[config.mk]
export PLATFORM = asap7
export DESIGN_NAME = sad_acc
export DESIGN_NICKNAME = d
export VERILOG_FILES = /design/src/rtl/sad_acc.sv
export SDC_FILE = /design/constraint.sdc
export NUM_CORES = 1
export LEC_CHECK = 0
export BUFFER_PORTS_ARGS = -buffer_cell BUFx2_ASAP7_75t_R
export CAP_MARGIN = 15
export CORE_MARGIN = 1.2
export CORE_UTILIZATION = 38
export CORNER = BC
export DETAILED_ROUTE_END_ITERATION = 6
export RECOVER_POWER = 25
export SYNTH_ARGS = -nofsm -noshare
export SYNTH_HDL_FRONTEND = slang
export SYNTH_SLANG_ARGS = --single-unit
[constraint.sdc]
# times in ps, capacitances in fF
create_clock -name clk -period 375 [get_ports clk]
set_input_delay 37.5 -clock clk [delete_from_list [all_inputs] [get_ports clk]]
set_output_delay 37.5 -clock clk [all_outputs]
set_load 1 [all_outputs]
[src/rtl/sad_acc.sv]
// Sum-of-absolute-differences accumulator: folds LEN operand pairs into one result with a valid/ready handshake.
// Optional macro SAD_SAT_EN: clamp the accumulator on carry-out instead of wrapping.
module sad_acc #(
    parameter int WIDTH = 4,
    parameter int LEN   = 4,
    parameter int ACC_W = 8
) (
    input  logic               clk,
    input  logic               rst_n,
    input  logic               clr,
    input  logic               in_valid,
    output logic               in_ready,
    input  logic [WIDTH-1:0]   a,
    input  logic [WIDTH-1:0]   b,
    output logic               out_valid,
    input  logic               out_ready,
    output logic [ACC_W-1:0]   sad,
    output logic               ovf
);

    localparam int CNT_W = (LEN > 1) ? $clog2(LEN) : 1;
    localparam logic [CNT_W-1:0] LAST = CNT_W'(LEN - 1);

    typedef enum logic [1:0] {IDLE, ACCUM, DONE} state_t;

    state_t           state_q, state_d;
    logic [ACC_W-1:0] acc_q, acc_d;
    logic [CNT_W-1:0] cnt_q, cnt_d;
    logic             ovf_q, ovf_d;

    logic [WIDTH-1:0] diff;
    logic [ACC_W:0]   sum;
    logic             accept;

    assign accept = in_valid && in_ready;
    assign diff   = (a >= b) ? (a - b) : (b - a);
    // One extra bit catches the carry-out that drives ovf.
    assign sum    = {1'b0, acc_q} + (ACC_W+1)'(diff);

    always_comb begin
        state_d = state_q;
        acc_d   = acc_q;
        cnt_d   = cnt_q;
        ovf_d   = ovf_q;
        if (clr) begin
            state_d = IDLE;
            acc_d   = '0;
            cnt_d   = '0;
            ovf_d   = 1'b0;
        end else begin
            case (state_q)
                IDLE, ACCUM: begin
                    if (accept) begin
`ifdef SAD_SAT_EN
                        if (sum[ACC_W] || ovf_q) acc_d = '1;
                        else                     acc_d = sum[ACC_W-1:0];
`else
                        acc_d = sum[ACC_W-1:0];
`endif
                        if (sum[ACC_W]) ovf_d = 1'b1;
                        if (cnt_q == LAST) begin
                            state_d = DONE;
                            cnt_d   = '0;
                        end else begin
                            state_d = ACCUM;
                            cnt_d   = cnt_q + 1'b1;
                        end
                    end
                end
                DONE: begin
                    if (out_ready) begin
                        state_d = IDLE;
                        acc_d   = '0;
                        cnt_d   = '0;
                        ovf_d   = 1'b0;
                    end
                end
                default: begin
                    state_d = IDLE;
                    acc_d   = '0;
                    cnt_d   = '0;
                    ovf_d   = 1'b0;
                end
            endcase
        end
    end

    always_ff @(posedge clk or negedge rst_n) begin
        if (!rst_n) begin
            state_q <= IDLE;
            acc_q   <= '0;
            cnt_q   <= '0;
            ovf_q   <= 1'b0;
        end else begin
            state_q <= state_d;
            acc_q   <= acc_d;
            cnt_q   <= cnt_d;
            ovf_q   <= ovf_d;
        end
    end

    // The accumulator doubles as the result register; it is frozen while in DONE.
    assign in_ready  = (state_q != DONE);
    assign out_valid = (state_q == DONE);
    assign sad       = acc_q;
    assign ovf       = ovf_q;

endmodule

==> metrics.md, run 1 <==
| Metric | Value |
|---|---|
| ANT cells | `0` |
| Leak pwr | `around 13 nW` |
| I/O pin count | `24` |
| Final wirelength | `400 um` |
| Placer Congestion | `0.5347` |
| CTS max path bufs | `2` |
| Number of warning messages in the yosys log | `1` |
| CTS Buf Count | `3` |
| Crit-path slowest cell | `AO221x1_ASAP7_75t_R` |
| Placed Instances | `243` |
| Count of H-tree levels built during CTS | `1` |
| Wire length of the first global-routing pass | `669 um` |
| GRT Total Usage | `5.601%` |
| Worst EP required | `between 300 and 400 ps` |
| Crit path launch type | `input pin` |
| Via count of the first global-routing pass | `1,498` |
| Top cells by area in the synthesized netlist | `DFFASRHQNx1_ASAP7_75t_R 24%, AND2x2_ASAP7_75t_R 6.1%, AO31x2_ASAP7_75t_R 5.8%` |
| Setup repair after global routing missed its margin | `false` |
| Final Critical Period | `just over 300 ps` |
| Part of the Yosys area used for sequential elements | `24.40%` |
| Width of the die | `9.689 um` |
| Area share of xor/xnor cells in the synthesized design | `4.043%` |
| Synthesized-area fraction occupied by adder cells | `3.682%` |
| Clock root cell | `BUFx2_ASAP7_75t_R` |
| Startpoint of the lowest-slack register-to-register path | `sad[0]` |
| Final Max Slew Viols | `0` |
| Commonest cells after routing, fill and taps aside | `26 x BUFx2_ASAP7_75t_R, 23 x INVx1_ASAP7_75t_R, 14 x AND2x2_ASAP7_75t_R` |
| Kind of critical path | `in2reg` |
| Crit path buf inv count | `3` |
| Async set-or-reset flop fraction in the synthesized netlist | `100.0%` |
| Clock transition at the registers of the reported paths | `a little under 20 ps` |
| Syn avg cell area | `0.1262 sq um` |
| CP Max Fanout | `6` |
| Worst path top cell family by delay | `simple AND/OR/NAND/NOR gates` |
| Setup TNS | `0 ps` |
| Drt first-iter violations | `20` |
| Port Buf Inserts | `23` |
| Simple logic cell fraction of the synthesized area | `27.94%` |
| Number of distinct library cells after synthesis | `40` |
| Netlist area before placement | `20.19 sq um` |
| Most frequent standard cell in the layout excluding fill and tap cells | `BUFx2_ASAP7_75t_R` |
| Cells after Synth | `160` |
| Worst hold margin | `7.523 ps` |
| Routed vias/inst | `6.352` |
| Relative max-transition margin | `between 80% and 90%` |
| Worst min-delay path class | `in2async` |
| Setup violation total in the final timing report | `0` |
| Starting density of the core | `39.75%` |
| CP cell instances | `BUFx2 > INVx1 > AND2x2 > FAx1 > INVx1 > AO221x1 > AND5x1 > OR3x2 > AND2x2 > FAx1 > XNOR2x2 > OAI21x1 > OA21x2` |
| Clock tree skew after final layout | `2.280 ps` |
| Run status | `finished clean` |
| Area share of the leading cell type in the synthesized netlist | `24.40%` |
| Number of placement rows | `26` |
| Number of iterations in the first detailed-routing pass | `4` |
| WL per Instance | `1.619 um` |
| Nets | `212` |
| Power density normalized to cell area | `11,430 nW/um^2` |
| Pin count of the biggest net entering global routing | `14` |
| Overall overflow remaining after global route | `0` |
| Overall via count from detail_route | `between 1.5k and 2k` |
| Post-CTS Hold Buffers | `0` |
| Layout filler cell count | `~280` |
| Post-cts gate resize count | `0` |
| M3 wirelength from detailed routing | `~200 um` |
| Tightest Pin Transition | `57.53 ps` |
| Post-CTS setup repair buffer count | `0` |
| Total count of hold-check failures in the final report | `0` |
| Kind of end point of the critical path | `flop` |
| Highest metal layer used by the detailed router | `M5` |
| Peak supply drop | `roughly 0.0019 V` |
| Leading register cell type out of synthesis | `DFFASRHQNx1_ASAP7_75t_R` |
| Critical path's largest stage delay | `between 30 and 40 ps` |
| Worst-Skew Late Latency | `approximately 32 ps` |
| TritonCTS clock tree | `built` |
| DRC errors left | `0` |
| Sink count of the clock tree | `13` |
| Number of nets with antenna violations after detailed routing | `0` |
| Layout cell share with drive strength beyond 1 | `between 30% and 40%` |
| Crit share post-route | `between 80% and 90%` |
| Number of max-cap violations | `0` |
| Vertical extent of the die | `9.689 um` |
| Synthesized-area fraction occupied by ao, oa, aoi and oai cells | `31.84%` |
| Combinational family with the most area after synthesis | `compound AO/OA/AOI/OAI gates` |
| Overall die area | `93.88 sq um` |
| Sum of M4 wire segment lengths after detailed routing | `33 um` |
| Synthesis-to-layout area growth | `18.41%` |
| M2 routed wirelength after detailed routing | `~150 um` |
| Post-route insts no fill | `about 250` |
| Placeable core area | `between 50 and 60 sq um` |
| Library cell occupying the most area in the post-synthesis netlist | `DFFASRHQNx1_ASAP7_75t_R` |
| Post-synthesis register bit count | `13` |
| Critical path arrival | `328 ps` |
| DP Wirelength | `roughly 320 um` |
| Achievable Freq | `3.233 GHz` |
| Launch point of the critical path | `a[0]` |
-- flip-flops by register name (all words and copies together), names as in the netlist --
register  flops
sad           8
cnt_q         2
state_q       2
ovf           1
-- worst reg2reg max path: stages, from the launching register on --
cell and delay (ps):
DFFASRHQNx1_ASAP7_75t_R 45, INVx1_ASAP7_75t_R 15, AND2x2_ASAP7_75t_R 20, OR5x1_ASAP7_75t_R 35
AND2x2_ASAP7_75t_R 22, AND2x2_ASAP7_75t_R 18, FAx1_ASAP7_75t_R 19, XNOR2x2_ASAP7_75t_R 31
OAI21x1_ASAP7_75t_R 9, OA21x2_ASAP7_75t_R 17
-- final timing paths --
check / end / cells after the start / slack, ps
min in group clk: state_q[1] / 3 / 23
worst min-delay path: ovf / 1 / 8
max in group asynchronous: sad[1] / 1 / 358
worst max register to register: sad[3] / 9 / 131
worst min register to register: sad[2] / 1 / 38
worst max-delay path: sad[3] / 13 / 66
-- metal layers --
layer	global-route usage [%]	up-vias
M5	1.257	0
M2	12.33	866
M3	11.42	77
M6	0	0
M7	0	-
M1	-	611
M4	2.013	15
-- report_power, final --
group	leakage [nW]	total [mW]	switching, mW	internal [mW]
clock	0.359	0.0481	0.0194	0.0287
combinational	11.1	0.149	0.0774	0.0719
sequential	1.40	0.0759	0.0166	0.0593
total	12.9	0.273	0.113	0.160
-- cell usage after synthesis, types with 2 or more instances --
cell / n
OA22x2_ASAP7_75t_R: 2
OAI21x1_ASAP7_75t_R: 6
AOI22x1_ASAP7_75t_R: 2
AND2x2_ASAP7_75t_R: 14
AO211x2_ASAP7_75t_R: 2
AOI211x1_ASAP7_75t_R: 2
XNOR2x2_ASAP7_75t_R: 2
FAx1_ASAP7_75t_R: 3
OR3x1_ASAP7_75t_R: 7
AOI221x1_ASAP7_75t_R: 2
AND3x1_ASAP7_75t_R: 10
AO31x2_ASAP7_75t_R: 5
NOR2x1_ASAP7_75t_R: 5
XOR2x2_ASAP7_75t_R: 2
AO21x1_ASAP7_75t_R: 12
INVx1_ASAP7_75t_R: 23
OA211x2_ASAP7_75t_R: 5
OR2x2_ASAP7_75t_R: 3
AND5x1_ASAP7_75t_R: 3
OA21x2_ASAP7_75t_R: 6
BUFx6f_ASAP7_75t_R: 2
NAND2x1_ASAP7_75t_R: 12
DFFASRHQNx1_ASAP7_75t_R: 13
-- cell families after synthesis --
family,after synthesis
buffers and inverters,29
AND/OR/NAND/NOR,60
flip-flops,13
XOR/XNOR,5
adder cells (fa/ha/maj),4
other,1
AO/OA/AOI/OAI,48
-- final cells by class --
cell class                      count  area, sq um  area share, %
Tap cell                           52        1.516          6.341
Multi-Input combinational cell    117        13.63          57.01
Tie cell                           13       0.5686          2.378
Sequential cell                    13        4.928          20.61
Timing Repair Buffer               23        1.677          7.012
Clock buffer                        4       0.4520          1.890
Inverter                           25        1.137          4.756
-- stage by stage --
stage / setup WS [ps] / total power, mW / util [%] / cell area [sq um]
after floorplan: 53.37 / 0.2021 / - / 20.72
after global placement: 40.08 / 0.2254 / 46.18 / 23.46
after detailed placement: 34.49 / 0.2273 / 46.18 / 23.46
after CTS: 68.40 / 0.2752 / 47.07 / 23.91
after global routing: 57.20 / 0.2855 / 47.07 / 23.91
final: 65.68 / 0.2733 / 47.07 / 23.91
No activity file was read; power rests on OpenSTA's default activity.
==> run 2: changes to the inputs <==
==> constraint.sdc (replaced) <==
# times in ps, capacitances in fF
create_clock -name clk -period 260 [get_ports clk]
set_input_delay 26 -clock clk [delete_from_list [all_inputs] [get_ports clk]]
set_output_delay 26 -clock clk [all_outputs]
set_load 1 [all_outputs]
==> metrics.md, run 2 (synthesized netlist as in run 1, its figures left out) <==
| Metric | Value |
|---|---|
| Part of the power in registers | `27.8% (about the same)` |
| Wire length of the first global-routing pass | `666 um (was 669 um)` |
| Placer Congestion | `0.5123 (was 0.5347)` |
| Overall die area | `93.88 sq um (unchanged)` |
| Clock root cell | `BUFx2_ASAP7_75t_R (unchanged)` |
| P_sw | `0.1671 mW (was 0.1134 mW)` |
| DRC errors left | `0 (unchanged)` |
| Nets | `233 (was 212)` |
| Port Buf Inserts | `23 (unchanged)` |
| Sum of M4 wire segment lengths after detailed routing | `25 um (was 33 um)` |
| M3 wirelength from detailed routing | `206 um (was 199 um)` |
| WL per Instance | `1.515 um (was 1.619 um)` |
| Count of H-tree levels built during CTS | `1 (unchanged)` |
| GRT Total Usage | `5.523% (was 5.601%)` |
| Flop2flop setup slack | `26 ps (was 131 ps)` |
| Via count of the first global-routing pass | `1,548 (was 1,498)` |
| Width of the die | `9.689 um (unchanged)` |
| Vertical extent of the die | `9.689 um (unchanged)` |
| ANT cells | `0 (unchanged)` |
| Synthesis-to-layout area growth | `27.94% (was 18.41%)` |
| Run status | `finished clean (unchanged)` |
| Sink count of the clock tree | `13 (unchanged)` |
| Proportion of power drawn by the clock network | `11.8% (was 17.6%)` |
| Relative max-transition margin | `85.62% (was 82.02%)` |
| Placed Instances | `263 (was 243)` |
| Setup violation total in the final timing report | `0 (unchanged)` |
| Final Max Slew Viols | `0 (unchanged)` |
| Total count of hold-check failures in the final report | `0 (unchanged)` |
| Achievable Freq | `3.980 GHz` |
| Kind of critical path | `in2reg (unchanged)` |
| Layout filler cell count | `277 (was 282)` |
| DP Wirelength | `340.3 um (was 318.7 um)` |
| Flip-flop count of the largest register after layout | `8 (unchanged)` |
| Peak supply drop | `0.003838 V (was 0.001881 V)` |
| Post-CTS setup repair buffer count | `0 (unchanged)` |
| Kind of end point of the critical path | `flop (unchanged)` |
| Final Critical Period | `251.2 ps` |
| Critical path arrival | `270 ps (was 328 ps)` |
| Final Util | `50.86% (was 47.07%)` |
| Clock tree skew after final layout | `1.364 ps (was 2.280 ps)` |
| Layout cell share with drive strength beyond 1 | `46.30% (was 38.97%)` |
| Number of nets with antenna violations after detailed routing | `0 (unchanged)` |
| Leak pwr | `14.72 nW (was 12.85 nW)` |
| Placeable core area | `50.80 sq um (unchanged)` |
| Worst EP required | `279 ps (was 394 ps)` |
| M2 routed wirelength after detailed routing | `159 um (was 152 um)` |
| Tightest Pin Transition | `46.02 ps (was 57.53 ps)` |
| CTS Buf Count | `3 (unchanged)` |
| Power density normalized to cell area | `15,270 nW/um^2 (was 11,430 nW/um^2)` |
| Switching Fraction | `42.35% (was 41.48%)` |
| Worst min-delay path class | `in2async (unchanged)` |
| Routed vias/inst | `6.045 (was 6.352)` |
| Internal power | `0.2275 mW (was 0.1599 mW)` |
| Most frequent standard cell in the layout excluding fill and tap cells | `BUFx2_ASAP7_75t_R (unchanged)` |
| Overall overflow remaining after global route | `0 (unchanged)` |
| TritonCTS clock tree | `built (unchanged)` |
| Pin count of the biggest net entering global routing | `14 (unchanged)` |
| Number of max-cap violations | `0 (unchanged)` |
| Overall via count from detail_route | `1,620 (was 1,569)` |
| Post-route insts no fill | `268 (was 247)` |
| Final wirelength | `406 um (was 400 um)` |
| Clock transition at the registers of the reported paths | `19 ps (was 20 ps)` |
| Commonest cells after routing, fill and taps aside | `28 x BUFx2_ASAP7_75t_R, 22 x INVx1_ASAP7_75t_R, 19 x BUFx3_ASAP7_75t_R (was 26 x BUFx2_ASAP7_75t_R, 23 x INVx1_ASAP7_75t_R, 14 x AND2x2_ASAP7_75t_R)` |
| Combinational group share of total power | `60.4% (was 54.6%)` |
| Worst-Skew Late Latency | `31 ps (was 32 ps)` |
| Drt first-iter violations | `51 (was 20)` |
| I/O pin count | `24 (unchanged)` |
| Starting density of the core | `39.75% (unchanged)` |
| CTS max path bufs | `2 (unchanged)` |
| Number of iterations in the first detailed-routing pass | `3 (was 4)` |
| Number of placement rows | `26 (unchanged)` |
| Crit share post-route | `a little over nine tenths` |
| Crit path launch type | `input pin (unchanged)` |
| CP Max Fanout | `5 (was 6)` |
[run 2: cell count changes in the layout (fill, tap and decap cells not counted), moves of 2 or more]
cell | previous run | this run
AND2x2_ASAP7_75t_R | 14 | 12
BUFx2_ASAP7_75t_R | 26 | 28
AND2x4_ASAP7_75t_R | 0 | 2
BUFx3_ASAP7_75t_R | 0 | 19
[run 2: routing by layer]
| metal | track usage [%] | share of wire [%] | up-vias |
|---|---|---|---|
| M1 | - | - | 652 |
| M2 | 11.78 | 39 | 879 |
| M3 | 11.63 | 51 | 71 |
| M4 | 1.969 | 6.2 | 18 |
| M5 | 1.210 | 3.7 | 0 |
| M6 | 0 | 0 | 0 |
| M7 | 0 | 0 | - |
[run 2: final cells by class]
type,count,area [sq um],share of cell area [%]
clock buffers,4,0.2916,1.129
inverters,25,1.196,4.628
multi-input cells,117,13.78,53.33
flip-flops and latches,13,4.928,19.07
well taps,52,1.516,5.869
tie cells,13,0.5686,2.201
repair buffers,44,3.558,13.77
[run 2: power by group through the flow]
stage / Combinational [mW] / Clock [mW] / Sequential [mW]
final: 0.238 / 0.0467 / 0.110
after CTS: 0.239 / 0.0481 / 0.110
after detailed placement: 0.238 / 0 / 0.111
after floorplan: 0.186 / 0 / 0.109
after global routing: 0.250 / 0.0506 / 0.111
after global placement: 0.236 / 0 / 0.111
[run 2: stage by stage]
stage / cell area, sq um / setup WS (ps) / TNS (ps) / power [mW] / hold WS [ps]
2_1_floorplan: 21.07 / -27.06 / -122.2 / 0.2952 / 9.097
3_3_place_gp: 25.44 / -30.18 / -164.0 / 0.3467 / 30.20
3_5_place_dp: 25.44 / -33.84 / -190.4 / 0.3494 / 30.42
6_report: 25.84 / 8.752 / 0 / 0.3946 / 7.616
5_1_grt: 25.84 / -0.2514 / -0.2514 / 0.4119 / 6.534
4_1_cts: 25.81 / 0.3401 / 0 / 0.3965 / 7.792
[run 2: worst paths after layout]
kind,startpoint,to,cells after the start
worst min-delay path,rst_n,sad[5],2
min in group clk,out_ready,state_q[1],3
worst max-delay path,a[0],sad[7],12
worst max register to register,sad[0],sad[3],9
worst min register to register,sad[2],sad[2],1
max in group asynchronous,rst_n,sad[1],2
[run 2: repair_timing]
action / in CTS / in global routing
resized for setup: 0 / 2
endpoints found under the hold margin: 13 / 0
setup endpoints to repair: 0 / 5
hold buffers: 1 / 0
[run 2: critical path, stage by stage]
cell and delay, ps:
BUFx2_ASAP7_75t_R 15, INVx5_ASAP7_75t_R 5, AND2x4_ASAP7_75t_R 13, FAx1_ASAP7_75t_R 20, INVx1_ASAP7_75t_R 18, AO221x2_ASAP7_75t_R 33, AND5x1_ASAP7_75t_R 19, OR4x2_ASAP7_75t_R 40
AOI22x1_ASAP7_75t_R 19, AOI211x1_ASAP7_75t_R 20, OAI21x1_ASAP7_75t_R 14, AND4x2_ASAP7_75t_R 26
==> run 3: changes to the inputs <==
--- a/config.mk
+++ b/config.mk
@@ -11,6 +11,7 @@
 export CORE_UTILIZATION = 38
 export CORNER = BC
 export DETAILED_ROUTE_END_ITERATION = 6
+export PLACE_DENSITY = 0.57
 export RECOVER_POWER = 25
 export SYNTH_ARGS = -nofsm -noshare
 export SYNTH_HDL_FRONTEND = slang
==> constraint.sdc (replaced) <==
# times in ps, capacitances in fF
create_clock -name clk -period 260 [get_ports clk]
set_input_delay 13 -clock clk [delete_from_list [all_inputs] [get_ports clk]]
set_output_delay 13 -clock clk [all_outputs]
set_load 1 [all_outputs]
==> metrics.md, run 3 (synthesized netlist as in run 1, its figures left out) <==
| Metric | Value |
|---|---|
| Drt first-iter violations | `28 (was 51)` |
| Final Critical Period | `251.0 ps (was 251.2 ps)` |
| Number of iterations in the first detailed-routing pass | `4 (was 3)` |
| Placeable core area | `50.80 sq um (unchanged)` |
| Sum of M4 wire segment lengths after detailed routing | `34 um (was 25 um)` |
| Starting density of the core | `39.75% (unchanged)` |
| Part of the power in registers | `26.5% (was 27.8%)` |
| CP Max Fanout | `5 (unchanged)` |
| Launch point of the critical path | `a[0] (unchanged)` |
| Clock root cell | `BUFx2_ASAP7_75t_R (unchanged)` |
| Port Buf Inserts | `23 (unchanged)` |
| Final wirelength | `414 um (was 406 um)` |
| Tightest Pin Transition | `44.97 ps (was 46.02 ps)` |
| Switching Fraction | `40.76% (was 42.35%)` |
| Leak pwr | `14.60 nW (was 14.72 nW)` |
| TritonCTS clock tree | `built (unchanged)` |
| Number of max-cap violations | `0 (unchanged)` |
| Placer Congestion | `0.5060 (was 0.5123)` |
| Post-layout power | `0.4123 mW (was 0.3946 mW)` |
| Kind of critical path | `in2reg (unchanged)` |
| Overall overflow remaining after global route | `0 (unchanged)` |
| DP Wirelength | `336.2 um (was 340.3 um)` |
| Commonest cells after routing, fill and taps aside | `29 x BUFx2_ASAP7_75t_R, 22 x INVx1_ASAP7_75t_R, 15 x BUFx3_ASAP7_75t_R (was 28 x BUFx2_ASAP7_75t_R, 22 x INVx1_ASAP7_75t_R, 19 x BUFx3_ASAP7_75t_R)` |
| Crit path launch type | `input pin (unchanged)` |
| Post-cts gate resize count | `0 (unchanged)` |
| Worst EP required | `279 ps (about the same)` |
| Run status | `finished clean (unchanged)` |
| Nets | `231 (was 233)` |
| Startpoint of the lowest-slack register-to-register path | `sad[0] (unchanged)` |
| Vertical extent of the die | `9.689 um (unchanged)` |
| ANT cells | `0 (unchanged)` |
| P_sw | `0.1681 mW (was 0.1671 mW)` |
| WL per Instance | `1.556 um (was 1.515 um)` |
| Setup TNS | `0 ps (unchanged)` |
| Post-CTS setup repair buffer count | `0 (unchanged)` |
| Proportion of power drawn by the clock network | `16.7% (was 11.8%)` |
| DRC errors left | `0 (unchanged)` |
| Worst-Skew Late Latency | `32 ps (was 31 ps)` |
| RR Endpoint | `sad[3] (unchanged)` |
| Critical path's largest stage delay | `43 ps (was 40 ps)` |
| Total count of hold-check failures in the final report | `0 (unchanged)` |
| Internal power | `0.2442 mW (was 0.2275 mW)` |
| Worst reg2reg path depth | `9 (unchanged)` |
| M2 routed wirelength after detailed routing | `156 um (was 159 um)` |
| Placed Instances | `259 (was 263)` |
| End point of the critical path | `sad[3] (was sad[7])` |
| Critical path arrival | `270 ps (about the same)` |
| CTS max path bufs | `2 (unchanged)` |
| Routed vias/inst | `6.237 (was 6.045)` |
| Final Max Slew Viols | `0 (unchanged)` |
| Final Util | `50.72% (was 50.86%)` |
| Startpoint of the worst hold path | `clr` |
| Wire length of the first global-routing pass | `673 um (was 666 um)` |
| Count of H-tree levels built during CTS | `1 (unchanged)` |
| M3 wirelength from detailed routing | `207 um (was 206 um)` |
| Crit-path slowest cell | `OR4x1_ASAP7_75t_R (was OR4x2_ASAP7_75t_R)` |
| GRT Total Usage | `5.634% (was 5.523%)` |
| Worst min-delay path class | `in2reg (was in2async)` |
| Crit share post-route | `96.56% (was 96.63%)` |
| Most common cell on crit path | `FAx1_ASAP7_75t_R` |
| Via count of the first global-routing pass | `1,547 (was 1,548)` |
| Clock tree skew after final layout | `2.043 ps (was 1.364 ps)` |
| Post-route insts no fill | `266 (was 268)` |
| Achievable Freq | `3.983 GHz (was 3.980 GHz)` |
| Clock transition at the registers of the reported paths | `20 ps (was 19 ps)` |
| Most frequent standard cell in the layout excluding fill and tap cells | `BUFx2_ASAP7_75t_R (unchanged)` |
| Kind of end point of the critical path | `flop (unchanged)` |
| Power density normalized to cell area | `16,000 nW/um^2 (was 15,270 nW/um^2)` |
| Sink count of the clock tree | `13 (unchanged)` |
| Number of nets with antenna violations after detailed routing | `0 (unchanged)` |
| Pin count of the biggest net entering global routing | `14 (unchanged)` |
| Flip-flop count of the largest register after layout | `8 (unchanged)` |
| I/O pin count | `24 (unchanged)` |
| Number of placement rows | `26 (unchanged)` |
| Synthesis-to-layout area growth | `27.58% (was 27.94%)` |
| Setup violation total in the final timing report | `0 (unchanged)` |
| CP cell instances | `BUFx2 > INVx5 > AND2x4 > FAx1 > INVx1 > AO221x1 > AND5x1 > OR4x1 > FAx1 > XNOR2x2 > AO21x1 > OA21x2 (was BUFx2 > INVx5 > AND2x4 > FAx1 > INVx1 > AO221x2 > AND5x1 > OR4x2 > AOI22x1 > AOI211x1 > OAI21x1 > AND4x2)` |
| Width of the die | `9.689 um (unchanged)` |
| Peak supply drop | `0.003817 V (was 0.003838 V)` |
| Layout cell share with drive strength beyond 1 | `44.86% (was 46.30%)` |
| Relative max-transition margin | `85.95% (was 85.62%)` |
| Combinational group share of total power | `56.8% (was 60.4%)` |
| Overall via count from detail_route | `1,659 (was 1,620)` |
| Overall die area | `93.88 sq um (unchanged)` |
| Worst hold margin | `1.154 ps (was 7.616 ps)` |
| Flop2flop setup slack | `22 ps (was 26 ps)` |
| Setup repair after global routing missed its margin | `false` |
| CTS Buf Count | `3 (unchanged)` |
==> run 3: metal layers <==
| metal | track usage [%] | share of wire, % | up-vias |
|---|---|---|---|
| M7 | 0 | 0 | - |
| M6 | 0 | 0 | 0 |
| M5 | 1.304 | 3.6 | 0 |
| M4 | 1.924 | 8.2 | 19 |
| M3 | 11.25 | 50 | 94 |
| M2 | 12.75 | 38 | 896 |
| M1 | - | - | 650 |
==> run 3: layout make-up <==
class	count	area, sq um
tap	52	1.516
multi-input combinational	117	13.75
clock buffer	4	0.4520
fill	304	25.03
timing repair buffer	42	3.353
inverter	25	1.196
sequential	13	4.928
tie	13	0.5686
==> run 3: how the worst min path moves through the flow <==
stage	end	slack, ps	depth (start not counted)
floorplan	cnt_q[0]	-4	0
global placement	sad[5]	17	1
detailed placement	sad[5]	18	1
CTS	state_q[1]	0.3	3
global route	state_q[0]	1	3
finish	state_q[1]	1	3
==> run 3: critical path: cells and delay by family <==
kind / cells / cell delay [ps]
xor gates and xnor gates: 1 / 28
adders and majority gates: 2 / 48
AOI/OAI and AO/OA: 3 / 63
buffers and inverters: 3 / 38
and+or+nand+nor: 3 / 78
==> run 3: metrics by stage <==
step / instance area, sq um / setup WS [ps]
2_1_floorplan: 21.07 / -14.06
3_3_place_gp: 25.09 / -17.48
3_5_place_dp: 25.09 / -23.18
4_1_cts: 25.76 / 10.54
5_1_grt: 25.76 / 2.509
6_report: 25.76 / 8.954
==> run 3: timing repair <==
action,4_1_cts,5_1_grt
hold buffers,3,0
hold endpoints to repair,14,0
setup endpoints to repair,0,0
==> run 3: power by group through the flow <==
stage | Sequential [mW] | Combinational [mW] | Clock (mW)
6_report | 0.109 | 0.234 | 0.0690
5_1_grt | 0.111 | 0.246 | 0.0717
4_1_cts | 0.109 | 0.236 | 0.0699
3_5_place_dp | 0.111 | 0.234 | 0
3_3_place_gp | 0.111 | 0.231 | 0
2_1_floorplan | 0.109 | 0.186 | 0
